==> src/rtl/seg_scan_decoder_pkg.sv <==
// Shared types and constants for the seven-segment scan decoder:
// glyph patterns, scan state machine encoding and anode helpers.
package seg_scan_pkg;

    // Segment patterns, bit 0 = segment a, 1 = lit.
    localparam logic [6:0] GLYPH_0 = 7'h3F;
    localparam logic [6:0] GLYPH_1 = 7'h06;
    localparam logic [6:0] GLYPH_2 = 7'h5B;
    localparam logic [6:0] GLYPH_3 = 7'h4F;
    localparam logic [6:0] GLYPH_4 = 7'h66;
    localparam logic [6:0] GLYPH_5 = 7'h6D;
    localparam logic [6:0] GLYPH_6 = 7'h7D;
    localparam logic [6:0] GLYPH_7 = 7'h07;
    localparam logic [6:0] GLYPH_8 = 7'h7F;
    localparam logic [6:0] GLYPH_9 = 7'h6F;
    localparam logic [6:0] GLYPH_A = 7'h77;
    localparam logic [6:0] GLYPH_B = 7'h7C;
    localparam logic [6:0] GLYPH_C = 7'h39;
    localparam logic [6:0] GLYPH_D = 7'h5E;
    localparam logic [6:0] GLYPH_E = 7'h79;
    localparam logic [6:0] GLYPH_F = 7'h71;

    typedef enum logic [1:0] {
        WAIT   = 2'd0,
        SETTLE = 2'd1,
        HOLD   = 2'd2
    } scan_state_t;

    typedef struct packed {
        logic       valid;
        logic [2:0] idx;
    } an_sel_t;

    // Number of active (low) anode lines.
    function automatic logic [3:0] an_low_count(input logic [7:0] an);
        logic [3:0] lows;
        lows = 4'd0;
        for (int i = 0; i < 8; i++) begin
            lows = lows + {3'd0, ~an[i]};
        end
        return lows;
    endfunction

    // Digit index of a one-hot-low anode vector; valid only if exactly one line is low.
    function automatic an_sel_t anode_decode(input logic [7:0] an);
        an_sel_t r;
        r.valid = (an_low_count(an) == 4'd1);
        r.idx   = 3'd0;
        for (int i = 0; i < 8; i++) begin
            if (!an[i]) begin
                r.idx = 3'(i);
            end else begin
                r.idx = r.idx;
            end
        end
        return r;
    endfunction

endpackage

==> src/rtl/seg_scan_decoder_if.sv <==
// Multiplexed seven-segment display bus: active-low anodes, segments and DP.
interface seg_scan_decoder_if;
    logic [7:0] AN;
    logic       CA;
    logic       CB;
    logic       CC;
    logic       CD;
    logic       CE;
    logic       CF;
    logic       CG;
    logic       DP;

    // Display driver side.
    modport master (output AN, CA, CB, CC, CD, CE, CF, CG, DP);
    // Monitor side.
    modport slave  (input  AN, CA, CB, CC, CD, CE, CF, CG, DP);
endinterface

==> src/rtl/seg_scan_decoder_glyph.sv <==
// Combinational seven-segment to hex nibble decoder; unknown patterns give 0 + err.
module seg7_glyph_decode
    import seg_scan_pkg::*;
(
    input  logic [6:0] seg_i,
    output logic [3:0] nibble_o,
    output logic       err_o
);

    // Table lookup of the lit-segment pattern.
    always_comb begin
        nibble_o = 4'h0;
        err_o    = 1'b0;
        case (seg_i)
            GLYPH_0: nibble_o = 4'h0;
            GLYPH_1: nibble_o = 4'h1;
            GLYPH_2: nibble_o = 4'h2;
            GLYPH_3: nibble_o = 4'h3;
            GLYPH_4: nibble_o = 4'h4;
            GLYPH_5: nibble_o = 4'h5;
            GLYPH_6: nibble_o = 4'h6;
            GLYPH_7: nibble_o = 4'h7;
            GLYPH_8: nibble_o = 4'h8;
            GLYPH_9: nibble_o = 4'h9;
            GLYPH_A: nibble_o = 4'hA;
            GLYPH_B: nibble_o = 4'hB;
            GLYPH_C: nibble_o = 4'hC;
            GLYPH_D: nibble_o = 4'hD;
            GLYPH_E: nibble_o = 4'hE;
            GLYPH_F: nibble_o = 4'hF;
            default: begin
                nibble_o = 4'h0;
                err_o    = 1'b1;
            end
        endcase
    end

endmodule

==> src/rtl/seg_scan_decoder.sv <==
// Receive-side monitor of a scanned 8-digit seven-segment bus. Rebuilds the
// displayed frame, publishes it when every digit has been seen, and classifies
// frame-to-frame motion (static / rotate left / rotate right).
module seg_scan_decoder
    import seg_scan_pkg::*;
#(
    parameter int unsigned SETTLE_CYCLES = 4,
    parameter int unsigned STALL_CYCLES  = 1048576
) (
    input  logic                sys_clk,
    input  logic                sys_rst,
    seg_scan_decoder_if.slave   bus,
    output logic [31:0]         digits,
    output logic [7:0]          dp_bits,
    output logic [7:0]          glyph_err,
    output logic                frame_valid,
    output logic                move_left,
    output logic                move_right,
    output logic                move_none,
    output logic                an_err,
    output logic                stall
);

    localparam logic [8:0]  SETTLE_W = 9'(SETTLE_CYCLES);
    localparam logic [31:0] STALL_W  = 32'(STALL_CYCLES);

    logic [7:0]  an_q, last_an_q;
    logic [6:0]  seg_q, last_seg_q;
    logic        dp_q, last_dp_q;
    scan_state_t state_q, state_d;
    logic [7:0]  cnt_q, cnt_d;
    logic [31:0] slot_nib_q, slot_nib_d;
    logic [7:0]  slot_dp_q, slot_dp_d;
    logic [7:0]  slot_err_q, slot_err_d;
    logic [7:0]  mask_q, mask_d;
    logic [31:0] digits_q, digits_d;
    logic [7:0]  dp_bits_q, dp_bits_d;
    logic [7:0]  glyph_err_q, glyph_err_d;
    logic        frame_valid_q, frame_valid_d;
    logic        move_left_q, move_left_d;
    logic        move_right_q, move_right_d;
    logic        move_none_q, move_none_d;
    logic        have_prev_q, have_prev_d;
    logic        an_err_q, an_err_d;
    logic [31:0] stall_cnt_q, stall_cnt_d;
    logic        stall_q, stall_d;

    an_sel_t     sel_s;
    logic        same_s;
    logic        capture_s;
    logic        publish_s;
    logic [8:0]  cnt_inc_s;
    logic [3:0]  dec_nib_s;
    logic        dec_err_s;

    seg7_glyph_decode u_glyph (
        .seg_i    (seg_q),
        .nibble_o (dec_nib_s),
        .err_o    (dec_err_s)
    );

    assign sel_s     = anode_decode(an_q);
    assign same_s    = (an_q == last_an_q) && (seg_q == last_seg_q) && (dp_q == last_dp_q);
    assign cnt_inc_s = {1'b0, cnt_q} + 9'd1;
    assign publish_s = (mask_q == 8'hFF);

    // Register the raw bus (converted to active-high) and keep the previous sample.
    always_ff @(posedge sys_clk) begin
        if (sys_rst) begin
            an_q       <= 8'hFF;
            seg_q      <= 7'h00;
            dp_q       <= 1'b0;
            last_an_q  <= 8'hFF;
            last_seg_q <= 7'h00;
            last_dp_q  <= 1'b0;
        end else begin
            an_q       <= bus.AN;
            seg_q      <= ~{bus.CG, bus.CF, bus.CE, bus.CD, bus.CC, bus.CB, bus.CA};
            dp_q       <= ~bus.DP;
            last_an_q  <= an_q;
            last_seg_q <= seg_q;
            last_dp_q  <= dp_q;
        end
    end

    // Settle state machine: capture a digit once it has been stable long enough.
    always_comb begin
        state_d   = state_q;
        cnt_d     = cnt_q;
        capture_s = 1'b0;
        case (state_q)
            WAIT: begin
                if (sel_s.valid) begin
                    if (SETTLE_W <= 9'd1) begin
                        capture_s = 1'b1;
                        cnt_d     = 8'd0;
                        state_d   = HOLD;
                    end else begin
                        cnt_d     = 8'd1;
                        state_d   = SETTLE;
                    end
                end else begin
                    cnt_d = 8'd0;
                end
            end
            SETTLE: begin
                if (!sel_s.valid) begin
                    cnt_d   = 8'd0;
                    state_d = WAIT;
                end else if (same_s) begin
                    if (cnt_inc_s >= SETTLE_W) begin
                        capture_s = 1'b1;
                        cnt_d     = 8'd0;
                        state_d   = HOLD;
                    end else begin
                        cnt_d = cnt_inc_s[7:0];
                    end
                end else begin
                    // A new stable candidate starts counting from this sample.
                    if (SETTLE_W <= 9'd1) begin
                        capture_s = 1'b1;
                        cnt_d     = 8'd0;
                        state_d   = HOLD;
                    end else begin
                        cnt_d = 8'd1;
                    end
                end
            end
            HOLD: begin
                if (!same_s || !sel_s.valid) begin
                    cnt_d   = 8'd0;
                    state_d = WAIT;
                end else begin
                    cnt_d = 8'd0;
                end
            end
            default: begin
                cnt_d   = 8'd0;
                state_d = WAIT;
            end
        endcase
    end

    // State machine registers.
    always_ff @(posedge sys_clk) begin
        if (sys_rst) begin
            state_q <= WAIT;
            cnt_q   <= 8'd0;
        end else begin
            state_q <= state_d;
            cnt_q   <= cnt_d;
        end
    end

    // Working slots, frame publish, motion classification and health monitors.
    always_comb begin
        slot_nib_d    = slot_nib_q;
        slot_dp_d     = slot_dp_q;
        slot_err_d    = slot_err_q;
        mask_d        = publish_s ? 8'h00 : mask_q;
        digits_d      = digits_q;
        dp_bits_d     = dp_bits_q;
        glyph_err_d   = glyph_err_q;
        frame_valid_d = publish_s;
        move_left_d   = 1'b0;
        move_right_d  = 1'b0;
        move_none_d   = 1'b0;
        have_prev_d   = have_prev_q | publish_s;
        an_err_d      = (an_low_count(an_q) >= 4'd2);

        if (capture_s) begin
            slot_nib_d[{sel_s.idx, 2'b00} +: 4] = dec_nib_s;
            slot_dp_d[sel_s.idx]                = dp_q;
            slot_err_d[sel_s.idx]               = dec_err_s;
            mask_d[sel_s.idx]                   = 1'b1;
            stall_cnt_d                         = 32'd0;
        end else if (stall_cnt_q >= STALL_W) begin
            stall_cnt_d = stall_cnt_q;
        end else begin
            stall_cnt_d = stall_cnt_q + 32'd1;
        end
        stall_d = (stall_cnt_d >= STALL_W);

        if (publish_s) begin
            digits_d    = slot_nib_q;
            dp_bits_d   = slot_dp_q;
            glyph_err_d = slot_err_q;
            // digits_q still holds the previous published frame here.
            if (have_prev_q) begin
                move_none_d  = (slot_nib_q == digits_q);
                move_left_d  = !move_none_d && (slot_nib_q == {digits_q[27:0], digits_q[31:28]});
                move_right_d = !move_none_d && !move_left_d &&
                               (slot_nib_q == {digits_q[3:0], digits_q[31:4]});
            end else begin
                move_none_d = 1'b0;
            end
        end else begin
            digits_d = digits_q;
        end
    end

    // Datapath and output registers.
    always_ff @(posedge sys_clk) begin
        if (sys_rst) begin
            slot_nib_q    <= 32'd0;
            slot_dp_q     <= 8'd0;
            slot_err_q    <= 8'd0;
            mask_q        <= 8'd0;
            digits_q      <= 32'd0;
            dp_bits_q     <= 8'd0;
            glyph_err_q   <= 8'd0;
            frame_valid_q <= 1'b0;
            move_left_q   <= 1'b0;
            move_right_q  <= 1'b0;
            move_none_q   <= 1'b0;
            have_prev_q   <= 1'b0;
            an_err_q      <= 1'b0;
            stall_cnt_q   <= 32'd0;
            stall_q       <= 1'b0;
        end else begin
            slot_nib_q    <= slot_nib_d;
            slot_dp_q     <= slot_dp_d;
            slot_err_q    <= slot_err_d;
            mask_q        <= mask_d;
            digits_q      <= digits_d;
            dp_bits_q     <= dp_bits_d;
            glyph_err_q   <= glyph_err_d;
            frame_valid_q <= frame_valid_d;
            move_left_q   <= move_left_d;
            move_right_q  <= move_right_d;
            move_none_q   <= move_none_d;
            have_prev_q   <= have_prev_d;
            an_err_q      <= an_err_d;
            stall_cnt_q   <= stall_cnt_d;
            stall_q       <= stall_d;
        end
    end

    assign digits      = digits_q;
    assign dp_bits     = dp_bits_q;
    assign glyph_err   = glyph_err_q;
    assign frame_valid = frame_valid_q;
    assign move_left   = move_left_q;
    assign move_right  = move_right_q;
    assign move_none   = move_none_q;
    assign an_err      = an_err_q;
    assign stall       = stall_q;

endmodule

==> src/flat_wrapper.sv <==
// flat-port wrapper written by rule: the top's interface ports become plain ports
module seg_scan_decoder_flat import seg_scan_pkg::*;
#(
    parameter int unsigned SETTLE_CYCLES = 4,
    parameter int unsigned STALL_CYCLES  = 1048576
)
  (sys_clk, sys_rst, digits, dp_bits, glyph_err, frame_valid, move_left, move_right, move_none, an_err, stall, bus_AN, bus_CA, bus_CB, bus_CC, bus_CD, bus_CE, bus_CF, bus_CG, bus_DP);
  seg_scan_decoder_if bus_i ();
  input  logic sys_clk;
  input  logic sys_rst;
  output logic [31:0] digits;
  output logic [7:0] dp_bits;
  output logic [7:0] glyph_err;
  output logic frame_valid;
  output logic move_left;
  output logic move_right;
  output logic move_none;
  output logic an_err;
  output logic stall;
  input wire logic [$bits(bus_i.AN)-1:0] bus_AN;
  input wire logic [$bits(bus_i.CA)-1:0] bus_CA;
  input wire logic [$bits(bus_i.CB)-1:0] bus_CB;
  input wire logic [$bits(bus_i.CC)-1:0] bus_CC;
  input wire logic [$bits(bus_i.CD)-1:0] bus_CD;
  input wire logic [$bits(bus_i.CE)-1:0] bus_CE;
  input wire logic [$bits(bus_i.CF)-1:0] bus_CF;
  input wire logic [$bits(bus_i.CG)-1:0] bus_CG;
  input wire logic [$bits(bus_i.DP)-1:0] bus_DP;
  assign bus_i.AN = bus_AN;
  assign bus_i.CA = bus_CA;
  assign bus_i.CB = bus_CB;
  assign bus_i.CC = bus_CC;
  assign bus_i.CD = bus_CD;
  assign bus_i.CE = bus_CE;
  assign bus_i.CF = bus_CF;
  assign bus_i.CG = bus_CG;
  assign bus_i.DP = bus_DP;
  seg_scan_decoder #(.SETTLE_CYCLES(SETTLE_CYCLES), .STALL_CYCLES(STALL_CYCLES)) u_core (.sys_clk(sys_clk), .sys_rst(sys_rst), .bus(bus_i), .digits(digits), .dp_bits(dp_bits), .glyph_err(glyph_err), .frame_valid(frame_valid), .move_left(move_left), .move_right(move_right), .move_none(move_none), .an_err(an_err), .stall(stall));
endmodule
==> config.mk <==
export PLATFORM = ihp-sg13g2
export DESIGN_NAME = seg_scan_decoder_flat
export DESIGN_NICKNAME = d
export VERILOG_FILES = /design/src/rtl/seg_scan_decoder_pkg.sv /design/src/rtl/seg_scan_decoder_if.sv /design/src/rtl/seg_scan_decoder_glyph.sv /design/src/rtl/seg_scan_decoder.sv /design/src/flat_wrapper.sv
export SDC_FILE = /design/constraint.sdc
export NUM_CORES = 1
export LEC_CHECK = 0
export ABC_AREA = 1
export BUFFER_PORTS_ARGS = -buffer_cell sg13g2_buf_4
export CORE_ASPECT_RATIO = 0.8
export CORE_MARGIN = 20
export CORE_UTILIZATION = 35
export DETAILED_ROUTE_END_ITERATION = 7
export HOLD_SLACK_MARGIN = 0.15
export SLEW_MARGIN = 10
export SYNTH_ARGS = -nofsm -noshare
export SYNTH_HDL_FRONTEND = slang
export SYNTH_SLANG_ARGS = --single-unit
==> constraint.sdc <==
create_clock -name sys_clk -period 2.2 [get_ports sys_clk]
set_input_delay 0.11 -clock sys_clk [delete_from_list [all_inputs] [get_ports sys_clk]]
set_output_delay 0.11 -clock sys_clk [all_outputs]
set_load 0.01 [all_outputs]
==> run metrics, run 1 <==
I/O pins=72; die height=236.3 µm; Via density=5.714; worst path cell trace=xnor2_1, xnor2_1, xnor2_1, xnor2_1, xnor2_1, nor2_1, nor2_2, nand3_1, nor3_2, buf_2, nand3_1, inv_2, nor2_1, nor2_1; WP data required=2.45 ns; port buffer count=71; Least-Margin Pin Slew=0.4421 ns; FP Rows=51; CP peak stage delay=0.20 ns; minimum clock period=2.078 ns; mux cell area share after synthesis=0; failing checks=fanout limit; pin count of the biggest net entering global routing=17; DR top layer=Metal5; maxcap violations=0; Lkg Pwr=1.737 µW; Synth top area share=0.5204; post-route DRC violation count=0; Worst Setup SP=u_core.an_q[2]; hold path cells=2; first-pass GRT wire length=55.17 mm; gr usage total=0.07041; worst hold path class=reg2reg; fraction of layout cells with a size suffix above 1=0.1157; Routability Congestion=0.5081; top cells by area, synth=dfrbpq_1 (52%), nor2_1 (6.5%), a21oi_1 (4.4%), inv_1 (4.0%), xor2_1 (3.9%); CP Capture Type=flip-flop; Final Skew=0.005962 ns; top cell family by delay on the critical path=simple AND/OR/NAND/NOR gates; reg2reg start=u_core.an_q[2]; Final Hold Vio Count=0; DR WL/cell=24.38 µm; syn_area_per_cell=15.38 µm²; sequential share of the synthesized area=0.5204; Compound-Gate Fraction of Synth Area=0.1029; Synth area leader=dfrbpq_1; vias=8,199; class of the most critical setup path=reg2reg; CP Buf/Inv Count=2; R2R Setup Slk=0.12 ns; outcome=finished with violations; type of origin of the critical path=flip-flop; most used cell, CP=xnor2_1; CTS tree=done; final setup violation count=0; post-DP HPWL=26.93 mm; Finished Layout Cells=1,435; number of global-route vias before repair=8,228; r2r worst-path depth=14; mapped cell area=16,850 µm²; CTS Buf Count=49; largest family of logic cells by synthesized area=simple AND/OR/NAND/NOR gates; detailed-route wire length=34.99 mm; hold path startpoint=u_core.stall_cnt_q[21]; # diodes=0; Routed Metal4 length=1.735 mm; Antenna Nets Post-Route=0; Cells after Synth=1,096; num tapcells=0; H-tree depth=5; synthesis-to-finish area growth=25.73%; VDD IR-drop max=5911 µV; Slowest cell on crit path=dfrbpq_2; r2r endpoint=u_core.slot_nib_q[8]; TritonRoute pass-1 iters=5; wire length on Metal2=16.49 mm; pins over their fanout limit=1; Clock Latency Late Sink=0.38 ns; total power=7992 µW; DIE AREA=67,410 µm²; Initial Util=0.3571; area of the core=47,190 µm²; Simple-Gate Fraction of Synth Area=0.2277; Slew HR=0.8237; FF+latch count, synth=179; Metal3 WL=16.67 mm; yosys warns=1; Max Root-Sink Buffers=3; Die W=285.3 µm; Fmax=0.4813 GHz; PD cells=377.2 nW/µm²; WHS Endpoint=u_core.stall_cnt_q[21]; placed cell count=1,337; Worst Path Arrival=2.33 ns; Max FO, Critical Path=5; antenna violations before repair=0; # nets final=1,442; first-iteration detailed-routing DRC count=443; Final Max Slew Viols=0; crit share post-route=0.9444; Root Buffer=buf_8; Clock Sinks=179; post-synthesis xor/xnor area fraction=0.06547; Reg clk slew, reported paths=0.03 ns; GRT overflow=0; number of library cell types mapped by synthesis=31
==> report_power, final <==
part	switching (µW)	internal (µW)	total [µW]
Clock	1070	2180	3250
Combinational	191	108	298
Sequential	20.3	4420	4440
==> per-stage QoR <==
stage / hold WS, ns / TNS [ns] / cell area [µm²] / setup slack, ns / util
2_1_floorplan: 0.1629 / 0 / 18140 / 0.4676 / -
3_3_place_gp: 0.2359 / 0 / 19050 / 0.1932 / 0.4038
3_5_place_dp: 0.2356 / 0 / 19050 / 0.1064 / 0.4038
4_1_cts: 0.2450 / 0 / 21040 / 0.06782 / 0.4458
5_1_grt: 0.2483 / -0.08081 / 21190 / -0.04803 / 0.4490
6_report: 0.2693 / 0 / 21190 / 0.1224 / 0.4490
==> worst min-delay path: cells and delay by family, from the launching register on <==
kind                   cells  cell delay, ns
buffers and inverters      1            0.03
and+or+nand+nor            1            0.03
DFF                        1            0.17
==> worst max-delay path by stage <==
stage                     slack [ns]  depth (start not counted)                    end
after floorplan                 0.47                         15  u_core.slot_nib_q[24]
after global placement          0.19                         15  u_core.slot_nib_q[27]
after global routing           -0.05                         15   u_core.slot_nib_q[8]
final                           0.12                         14   u_core.slot_nib_q[8]
after CTS                       0.07                         15  u_core.slot_nib_q[25]
after detailed placement        0.11                         15  u_core.slot_nib_q[23]
==> Yosys cell counts <==
| cell type | n |
|---|---|
| nand2_2 | 7 |
| buf_8 | 1 |
| buf_4 | 5 |
| buf_2 | 7 |
| dfrbpq_1 | 179 |
| nand2b_1 | 13 |
| and3_1 | 4 |
| nor2b_1 | 15 |
| nor2_1 | 150 |
| a21oi_1 | 82 |
| or4_1 | 1 |
| inv_1 | 124 |
| a221oi_1 | 7 |
| or2_1 | 2 |
| and4_1 | 1 |
| nor3_1 | 55 |
| nor3_2 | 4 |
| nor4_1 | 15 |
| tiehi | 1 |
| a22oi_1 | 35 |
| and2_1 | 8 |
| xnor2_1 | 31 |
| inv_2 | 7 |
| nand2_1 | 82 |
| nor2_2 | 12 |
| o21ai_1 | 56 |
| xor2_1 | 45 |
| nand3_1 | 24 |
| inv_4 | 2 |
| nand4_1 | 53 |
| buf_1 | 68 |
==> layout by cell type (no fill, tap or decap), types with 6 or more instances in the layout <==
cell | synthesis | layout
inv_1 | 124 | 136
nand4_1 | 53 | 53
xor2_1 | 45 | 45
a22oi_1 | 35 | 35
o21ai_1 | 56 | 56
and2_1 | 8 | 8
xnor2_1 | 31 | 31
tiehi | 1 | 179
nand2_2 | 7 | 7
nor2_2 | 12 | 13
nand2b_1 | 13 | 13
nor3_1 | 55 | 55
a221oi_1 | 7 | 7
nand3_1 | 24 | 24
dfrbpq_1 | 179 | 177
buf_8 | 1 | 35
buf_4 | 5 | 73
dlygate4sd3_1 | 0 | 25
a21oi_1 | 82 | 82
buf_2 | 7 | 6
nand2_1 | 82 | 82
nor4_1 | 15 | 15
nor2_1 | 150 | 149
inv_2 | 7 | 6
buf_16 | 0 | 16
buf_1 | 68 | 74
nor2b_1 | 15 | 15
==> state kept, by name (all words and copies together), names as in the netlist, 7 cells and up <==
register / flops
u_core.stall_cnt_q: 32
u_core.last_an_q: 8
u_core.slot_nib_q: 32
u_core.an_q: 8
u_core.slot_dp_q: 8
u_core.dp_bits: 8
u_core.mask_q: 8
u_core.glyph_err: 8
u_core.slot_err_q: 8
u_core.digits: 32
u_core.last_seg_q: 7
u_core.seg_q: 7
==> layout make-up <==
| type | count | area [µm²] |
|---|---|---|
| flip-flops and latches | 179 | 8773 |
| repair buffers | 180 | 2107 |
| clock inverters | 13 | 70.76 |
| fillers | 2846 | 26000 |
| tie cells | 179 | 1299 |
| inverters | 133 | 756.6 |
| multi-input cells | 702 | 6679 |
| clock buffers | 49 | 1504 |
==> per-layer routing <==
layer	global-route usage	up-vias
Metal1	-	4240
Metal2	0.1646	3646
Metal3	0.1197	294
Metal4	0.002276	19
Metal5	0	-
==> kinds of logic (layout without fill, tap and decap cells) <==
kind of cell,count (synthesis),in the layout
other,1,179
AOI/OAI and AO/OA,180,180
xor gates and xnor gates,76,76
and+or+nand+nor,446,446
DFF,179,179
buffers and inverters,214,375
==> timing repair <==
item	CTS	global route
setup endpoints to repair	0	73
resized for setup	0	12
hold endpoints to repair	26	0
setup buffers	0	11
hold buffers	25	0
Power figures use the tool's default switching activity.
==> run 2, diff against run 1 <==
Settings changed: SYNTH_HIERARCHICAL set to 1.
==> run 2 against run 1 <==
The flow still finishes with violations (fanout limit). Total power down 0.61%. Fmax is 1.4% higher. Sequential power is essentially flat. Global-route usage shrank 0.16 points. Final cell count down 2.2%. Cell area fell by 1.7%. Combinational power decreased by 14%. Sequential share of layout area rose by 0.73 points. Critical path type unchanged.
==> run metrics, run 2 <==
WP data required=2.45 ns (about the same); Routed Metal4 length=1.061 mm (was 1.735 mm); post-route DRC violation count=0 (unchanged); maxcap violations=0 (unchanged); yosys warns=5 (was 1); DIE AREA=65,840 µm² (was 67,410 µm²); final worst slack=0.1518 ns (was 0.1224 ns); detailed-route wire length=34.32 mm (was 34.99 mm); Final Max Slew Viols=0 (unchanged); CP Capture Type=flip-flop (unchanged); H-tree depth=5 (unchanged); pin count of the biggest net entering global routing=17 (unchanged); Worst Path Arrival=2.30 ns (was 2.33 ns); final setup violation count=0 (unchanged); Cells after Synth=1,052 (was 1,096); total power=7943 µW (was 7992 µW); commonest cells in the netlist=dfrbpq_1 (179), inv_1 (134), nor2_1 (113) (was dfrbpq_1 (179), nor2_1 (150), inv_1 (124)); post-DP HPWL=26.86 mm (was 26.93 mm); FF+latch count, synth=179 (unchanged); CP Buf/Inv Count=3 (was 2); number of library cell types mapped by synthesis=30 (was 31); Final Skew=0.01092 ns (was 0.005962 ns); outcome=finished with violations (unchanged); Root Buffer=buf_8 (unchanged); Seq pwr share=0.560 (was 0.556); DR top layer=Metal5 (unchanged); Via density=5.502 (was 5.714); final core occ=0.4563 (was 0.4490); port buffer count=71 (unchanged); minimum clock period=2.048 ns (was 2.078 ns); Combinational Power Share=0.032 (was 0.037); Clock Latency Late Sink=0.38 ns (about the same); Slowest cell on crit path=dfrbpq_2 (unchanged); internal power=6694 µW (was 6706 µW); class of the most critical setup path=reg2reg (unchanged); Max FO, Critical Path=7 (was 5); pre-CTS worst setup slack=0.04087 ns (was 0.1064 ns); first-iteration detailed-routing DRC count=309 (was 443); FILL cells=2,735 (was 2,846); Initial Util=0.3591 (was 0.3571); most frequent cells in the layout=tiehi (179), dfrbpq_1 (177), inv_1 (143), nor2_1 (113), a21oi_1 (102) (was tiehi (179), dfrbpq_1 (177), nor2_1 (149), inv_1 (136)); FP Rows=50 (was 51); register area=8773 µm² (unchanged); Max Root-Sink Buffers=3 (unchanged); Slew HR=0.8360 (was 0.8237); crit share post-route=0.9310 (was 0.9444); GRT overflow=0 (unchanged); mapped cell area=16,390 µm² (was 16,850 µm²); Top FF cell, synth=dfrbpq_1 (unchanged); design area=20,820 µm² (was 21,190 µm²); num tapcells=0 (unchanged); CP peak stage delay=0.19 ns (was 0.20 ns); most used cell, CP=xnor2_1 (unchanged); Multi-input gate area=6358 µm² (was 6679 µm²); die height=233.5 µm (was 236.3 µm); type of origin of the critical path=flip-flop (unchanged); Reg clk slew, reported paths=0.03 ns (about the same); Net Sw Power=1247 µW (was 1284 µW); Hold Slack=0.2322 ns (was 0.2693 ns); failing checks=fanout limit (unchanged); wire length on Metal2=16.25 mm (was 16.49 mm); worst path cell trace=inv_2, nand2_2, nand2_2, xnor2_1, xnor2_1, xnor2_1, xnor2_1, xnor2_1, nand2b_1, nand3_1, nor2b_1, buf_2, nand3b_1, buf_1, nor2_1, nor3_1 (was xnor2_1, xnor2_1, xnor2_1, xnor2_1, xnor2_1, nor2_1, nor2_2, nand3_1, nor3_2, buf_2, nand3_1, inv_2, nor2_1, nor2_1); syn_area_per_cell=15.58 µm² (was 15.38 µm²); area of the core=45,630 µm² (was 47,190 µm²); mux cell area share after synthesis=0 (unchanged); Metal3 WL=16.65 mm (was 16.67 mm); Post-DP Area=18,750 µm² (was 19,050 µm²); PD cells=381.5 nW/µm² (was 377.2 nW/µm²); gr usage total=0.06877 (was 0.07041); Synth top area share=0.5351 (was 0.5204); sequential share of the synthesized area=0.5351 (was 0.5204); TritonRoute pass-1 iters=4 (was 5); Clock Sinks=179 (unchanged); top cells by area, synth=dfrbpq_1 (54%), a21oi_1 (5.7%), nor2_1 (5.0%), o21ai_1 (4.9%), inv_1 (4.5%) (was dfrbpq_1 (52%), nor2_1 (6.5%), a21oi_1 (4.4%), inv_1 (4.0%), xor2_1 (3.9%)); Synth area leader=dfrbpq_1 (unchanged); VDD IR-drop max=5722 µV (was 5911 µV); antenna violations before repair=0 (unchanged); Least-Margin Pin Slew=0.4112 ns (was 0.4421 ns); Routability Congestion=0.5459 (was 0.5081); clock power share=0.408 (was 0.407); DR WL/cell=24.46 µm (was 24.38 µm); Lkg Pwr=1.664 µW (was 1.737 µW); I/O pins=72 (unchanged); vias=7,720 (was 8,199); most frequent cell after synthesis=dfrbpq_1 (unchanged); CTS tree=done (unchanged); number of global-route vias before repair=7,984 (was 8,228); Final Hold Vio Count=0 (unchanged); Die W=281.9 µm (was 285.3 µm); top cell family by delay on the critical path=simple AND/OR/NAND/NOR gates (unchanged); worst hold path class=in2reg (was reg2reg); Antenna Nets Post-Route=0 (unchanged); # nets final=1,410 (was 1,442); # diodes=0 (unchanged); synthesis-to-finish area growth=27.07% (was 25.73%); fraction of layout cells with a size suffix above 1=0.1283 (was 0.1157); Simple-Gate Fraction of Synth Area=0.1857 (was 0.2277); Fmax=0.4882 GHz (was 0.4813 GHz); most common cell after layout, fill and taps aside=tiehi (unchanged); first-pass GRT wire length=52.59 mm (was 55.17 mm); largest family of logic cells by synthesized area=simple AND/OR/NAND/NOR gates (unchanged); CTS Buf Count=49 (unchanged); Compound-Gate Fraction of Synth Area=0.1346 (was 0.1029); pins over their fanout limit=1 (unchanged); sw frac=0.1570 (was 0.1607); post-synthesis xor/xnor area fraction=0.06555 (was 0.06547)
-- run 2: final cells by class --
| cell class | count | area share |
|---|---|---|
| Clock buffer | 49 | 0.07223 |
| Clock inverter | 13 | 0.003398 |
| Inverter | 143 | 0.03886 |
| Multi-Input combinational cell | 665 | 0.3053 |
| Sequential cell | 179 | 0.4213 |
| Tie cell | 179 | 0.06239 |
| Timing Repair Buffer | 175 | 0.09654 |
-- run 2: through the flow --
step	std cells	TNS (ns)
final	1403	0
after CTS	1386	0
after detailed placement	1306	0
after global placement	1306	0
after global routing	1403	-0.02396
after floorplan	1230	0
-- run 2: worst register-to-register path, delay by kind of cell, from the launching register on --
family,cells,stage delay (ns)
flip-flops,1,0.19
XOR/XNOR,5,0.67
buffers and inverters,3,0.37
AND/OR/NAND/NOR,8,0.69
-- run 2: timing repair --
action / CTS / global route
setup buffers: 0 / 17
endpoints found under the hold margin: 31 / 0
setup endpoints to repair: 0 / 85
gates resized for setup: 0 / 24
hold buffers: 18 / 0
-- run 2: power groups by stage --
stage	Sequential (µW)	Clock, µW	Combinational, µW
after floorplan	4470	0	159
after global placement	4480	0	216
after detailed placement	4480	0	220
after CTS	4440	3290	242
after global routing	4450	3440	289
final	4450	3240	255
-- run 2: metal layers --
layer | vias to the layer above | GRT usage
Metal1 | 4098 | -
Metal2 | 3393 | 0.1525
Metal3 | 203 | 0.1228
Metal4 | 26 | 0.0006601
Metal5 | - | 0.001711
-- run 2: final timing paths --
kind	start	endpoint	slack [ns]	cells past startpoint
hold / removal	bus_CA	u_core/seg_q[0]	0.23	3
hold reg to reg	u_core/stall_cnt_q[26]	u_core/stall_cnt_q[26]	0.27	2
setup reg to reg	u_core/an_q[2]	u_core/slot_nib_q[9]	0.15	16
setup / recovery	u_core/an_q[2]	u_core/slot_nib_q[9]	0.15	16
-- run 2: kinds of logic after synthesis --
kind of cell	Yosys count
compound gates	234
xor+xnor	74
buf+inv	207
flops	179
other cells	1
simple gates	357
==> run 3, diff against run 2 <==
Settings changed: ABC_AREA 1 to unset, CORE_ASPECT_RATIO 0.8 to 2, GPL_ROUTABILITY_DRIVEN set to 0.
==> run 3 against run 2 <==
The flow still finishes with violations (fanout limit). Register-to-register slack better by 0.15 ns. Via count is 1.8% lower. Die area is 8.2% higher. Clock-buffer cell count stayed put. Clock skew hardly changed. Synthesized cell count is 5.1% lower. Sequential power hardly changed. Critical path type unchanged. Critical endpoint is now u_core/slot_nib_q[3]. Largest cell class unchanged.
==> run metrics, run 3 <==
Root Buffer=buf_16 (was buf_8); WP data required=2.36 ns (was 2.45 ns); first-pass GRT wire length=52.63 mm (was 52.59 mm); type of origin of the critical path=flip-flop (unchanged); most frequent cells in the layout=dfrbpq_1 (179), tiehi (179), xnor2_1 (127), nand2_1 (125), buf_4 (72) (was tiehi (179), dfrbpq_1 (177), inv_1 (143), nor2_1 (113), a21oi_1 (102)); CP peak stage delay=0.35 ns (was 0.19 ns); PD cells=416.1 nW/µm² (was 381.5 nW/µm²); internal power=7773 µW (was 6694 µW); # diodes=0 (unchanged); Clock Latency Late Sink=0.30 ns (was 0.38 ns); Post-DP Area=19,550 µm² (was 18,750 µm²); Reg clk slew, reported paths=0.02 ns (was 0.03 ns); CTS Buf Count=49 (unchanged); Top FF cell, synth=dfrbpq_1 (unchanged); Max FO, Critical Path=8 (was 7); synthesis-to-finish area growth=25.04% (was 27.07%); Final Skew=0.01109 ns (was 0.01092 ns); FP Rows=83 (was 50); r2r worst-path depth=8 (was 16); die height=357.9 µm (was 233.5 µm); CP Capture Type=flip-flop (unchanged); final setup violation count=0 (unchanged); number of global-route vias before repair=7,412 (was 7,984); R2R Setup Slk=0.30 ns (was 0.15 ns); post-DP HPWL=27.10 mm (was 26.86 mm); VDD IR-drop max=6452 µV (was 5722 µV); Max Root-Sink Buffers=3 (unchanged); Fmax=0.5265 GHz (was 0.4882 GHz); outcome=finished with violations (unchanged); maxcap violations=0 (unchanged); minimum clock period=1.899 ns (was 2.048 ns); final setup TNS=0 ns (unchanged); pre-CTS worst setup slack=0.3133 ns (was 0.04087 ns); failing checks=fanout limit (unchanged); Cells after Synth=998 (was 1,052); Slowest cell on crit path=nor4_2 (was dfrbpq_2); area of the core=49,700 µm² (was 45,630 µm²); gr usage total=0.06545 (was 0.06877); fraction of layout cells with a size suffix above 1=0.1302 (was 0.1283); Seq pwr share=0.484 (was 0.560); hold path cells=2 (was 3); WHS Endpoint=u_core/stall_cnt_q[26] (was u_core/seg_q[0]); hold path startpoint=u_core/stall_cnt_q[26] (was bus_CA); clock power share=0.487 (was 0.408); Clock Sinks=179 (unchanged); sequential share of the synthesized area=0.4957 (was 0.5351); mapped cell area=17,690 µm² (was 16,390 µm²); antenna violations before repair=0 (unchanged); worst hold path class=reg2reg (was in2reg); number of library cell types mapped by synthesis=37 (was 30); CTS tree=done (unchanged); pin count of the biggest net entering global routing=17 (unchanged); # nets final=1,313 (was 1,410); Antenna Nets Post-Route=0 (unchanged); post-route DRC violation count=0 (unchanged); Least-Margin Pin Slew=0.5427 ns (was 0.4112 ns); Final Hold Vio Count=0 (unchanged); Synth area leader=dfrbpq_1 (unchanged); Net Sw Power=1428 µW (was 1247 µW); Slew HR=0.7836 (was 0.8360); sw frac=0.1552 (was 0.1570); final worst slack=0.3007 ns (was 0.1518 ns); top cells by area, synth=dfrbpq_1 (50%), xnor2_1 (10%), nand2_1 (5.1%), mux2_1 (4.9%), a21oi_1 (3.3%) (was dfrbpq_1 (54%), a21oi_1 (5.7%), nor2_1 (5.0%), o21ai_1 (4.9%), inv_1 (4.5%)); Lkg Pwr=1.861 µW (was 1.664 µW); yosys warns=5 (unchanged); H-tree depth=5 (unchanged); Synth top area share=0.4957 (was 0.5351); most used cell, CP=buf_1 (was xnor2_1); r2r endpoint=u_core/slot_nib_q[3] (was u_core/slot_nib_q[9]); FILL cells=2,945 (was 2,735); reg2reg start=u_core/an_q[7] (was u_core/an_q[2]); design area=22,120 µm² (was 20,820 µm²); Final Max Slew Viols=0 (unchanged); num tapcells=0 (unchanged); most frequent cell after synthesis=dfrbpq_1 (unchanged); vias=7,584 (was 7,720); Via density=5.807 (was 5.502); TritonRoute pass-1 iters=4 (unchanged); commonest cells in the netlist=dfrbpq_1 (179), xnor2_1 (127), nand2_1 (125) (was dfrbpq_1 (179), inv_1 (134), nor2_1 (113)); worst path cell trace=buf_1, xnor2_1, nand4_1, nor4_2, buf_1, and3_1, o21ai_1, mux2_1 (was inv_2, nand2_2, nand2_2, xnor2_1, xnor2_1, xnor2_1, xnor2_1, xnor2_1, nand2b_1, nand3_1, nor2b_1, buf_2, nand3b_1, buf_1, nor2_1, nor3_1); class of the most critical setup path=reg2reg (unchanged); syn_area_per_cell=17.73 µm² (was 15.58 µm²); port buffer count=71 (unchanged); first-iteration detailed-routing DRC count=487 (was 309); DR WL/cell=26.26 µm (was 24.46 µm); DIE AREA=71,220 µm² (was 65,840 µm²); RSZ-0062 raised after global routing=false; FF+latch count, synth=179 (unchanged); Initial Util=0.3560 (was 0.3591); Die W=199.0 µm (was 281.9 µm); Combinational Power Share=0.029 (was 0.032); Worst Path Arrival=2.06 ns (was 2.30 ns); crit share post-route=0.8633 (was 0.9310); GRT overflow=0 (unchanged); detailed-route wire length=34.29 mm (was 34.32 mm); # Post-CTS Setup Buffers=0 (unchanged); I/O pins=72 (unchanged); pins over their fanout limit=1 (unchanged)
-- run 3: cell count changes after synthesis, moves of 43 or more --
| cell | delta |
|---|---|
| xnor2_1 | +89 |
| nor2b_1 | +43 |
| mux2_1 | +48 |
| nor2_1 | -81 |
| o21ai_1 | -74 |
| inv_1 | -103 |
-- run 3: logic make-up after synthesis --
kind of cell    synth area share
compound gates           0.05558
xor+xnor                  0.1141
buf+inv                  0.06790
flops                     0.4957
mux                      0.05149
other cells            0.0004103
simple gates              0.2149
-- run 3: metrics by stage --
| stage | total power [µW] | instances | hold WS [ns] | util |
|---|---|---|---|---|
| after floorplan | 4684 | 1176 | 0.1629 | - |
| after global placement | 4723 | 1227 | 0.2367 | 0.3934 |
| after detailed placement | 4725 | 1227 | 0.2376 | 0.3934 |
| after CTS | 9247 | 1306 | 0.2805 | 0.4451 |
| after global routing | 9435 | 1306 | 0.2920 | 0.4451 |
| final | 9203 | 1306 | 0.2767 | 0.4451 |
-- run 3: per-layer routing --
| metal | vias up | track usage | wire (µm) |
|---|---|---|---|
| Metal1 | 3884 | - | - |
| Metal2 | 3396 | 0.1892 | 19680 |
| Metal3 | 304 | 0.07961 | 12000 |
| Metal4 | 0 | 0.005888 | 2614 |
| Metal5 | - | 0 | 0 |
-- run 3: layout make-up --
class                   count  area, µm²  area share
clock buffers              49       2223      0.1005
tie cells                 179       1299     0.05873
repair buffers            164       1876     0.08482
flip-flops and latches    179       8769      0.3964
inverters                  31      168.7    0.007629
multi-input cells         691       7713      0.3487
clock inverters            13      70.76    0.003199
-- run 3: worst max path at each step --
| stage | from | slack [ns] | to |
|---|---|---|---|
| 3_3_place_gp | u_core/an_q[7] | 0.34 | u_core/slot_nib_q[0] |
| 5_1_grt | u_core/an_q[7] | 0.14 | u_core/slot_nib_q[3] |
| 2_1_floorplan | u_core/an_q[7] | 0.72 | u_core/stall_cnt_q[16] |
| 6_report | u_core/an_q[7] | 0.30 | u_core/slot_nib_q[3] |
| 4_1_cts | u_core/an_q[7] | 0.29 | u_core/slot_nib_q[3] |
| 3_5_place_dp | u_core/an_q[7] | 0.31 | u_core/slot_nib_q[3] |
-- run 3: repair_timing --
action,in CTS,in global routing
endpoints found under the hold margin,18,0
hold buffers,17,0
resized for setup,0,0
-- run 3: power groups by stage --
stage	registers [µW]	clock network (µW)	logic [µW]
floorplan	4470	0	210
global placement	4480	0	243
detailed placement	4480	0	244
CTS	4450	4530	265
global route	4450	4680	300
finish	4450	4480	268
-- run 3: critical path, delay by kind of cell (launching register included) --
family | cells | cell delay [ns]
compound gates | 1 | 0.26
buf+inv | 2 | 0.37
mux | 1 | 0.21
flops | 1 | 0.18
xor+xnor | 1 | 0.13
simple gates | 3 | 0.61
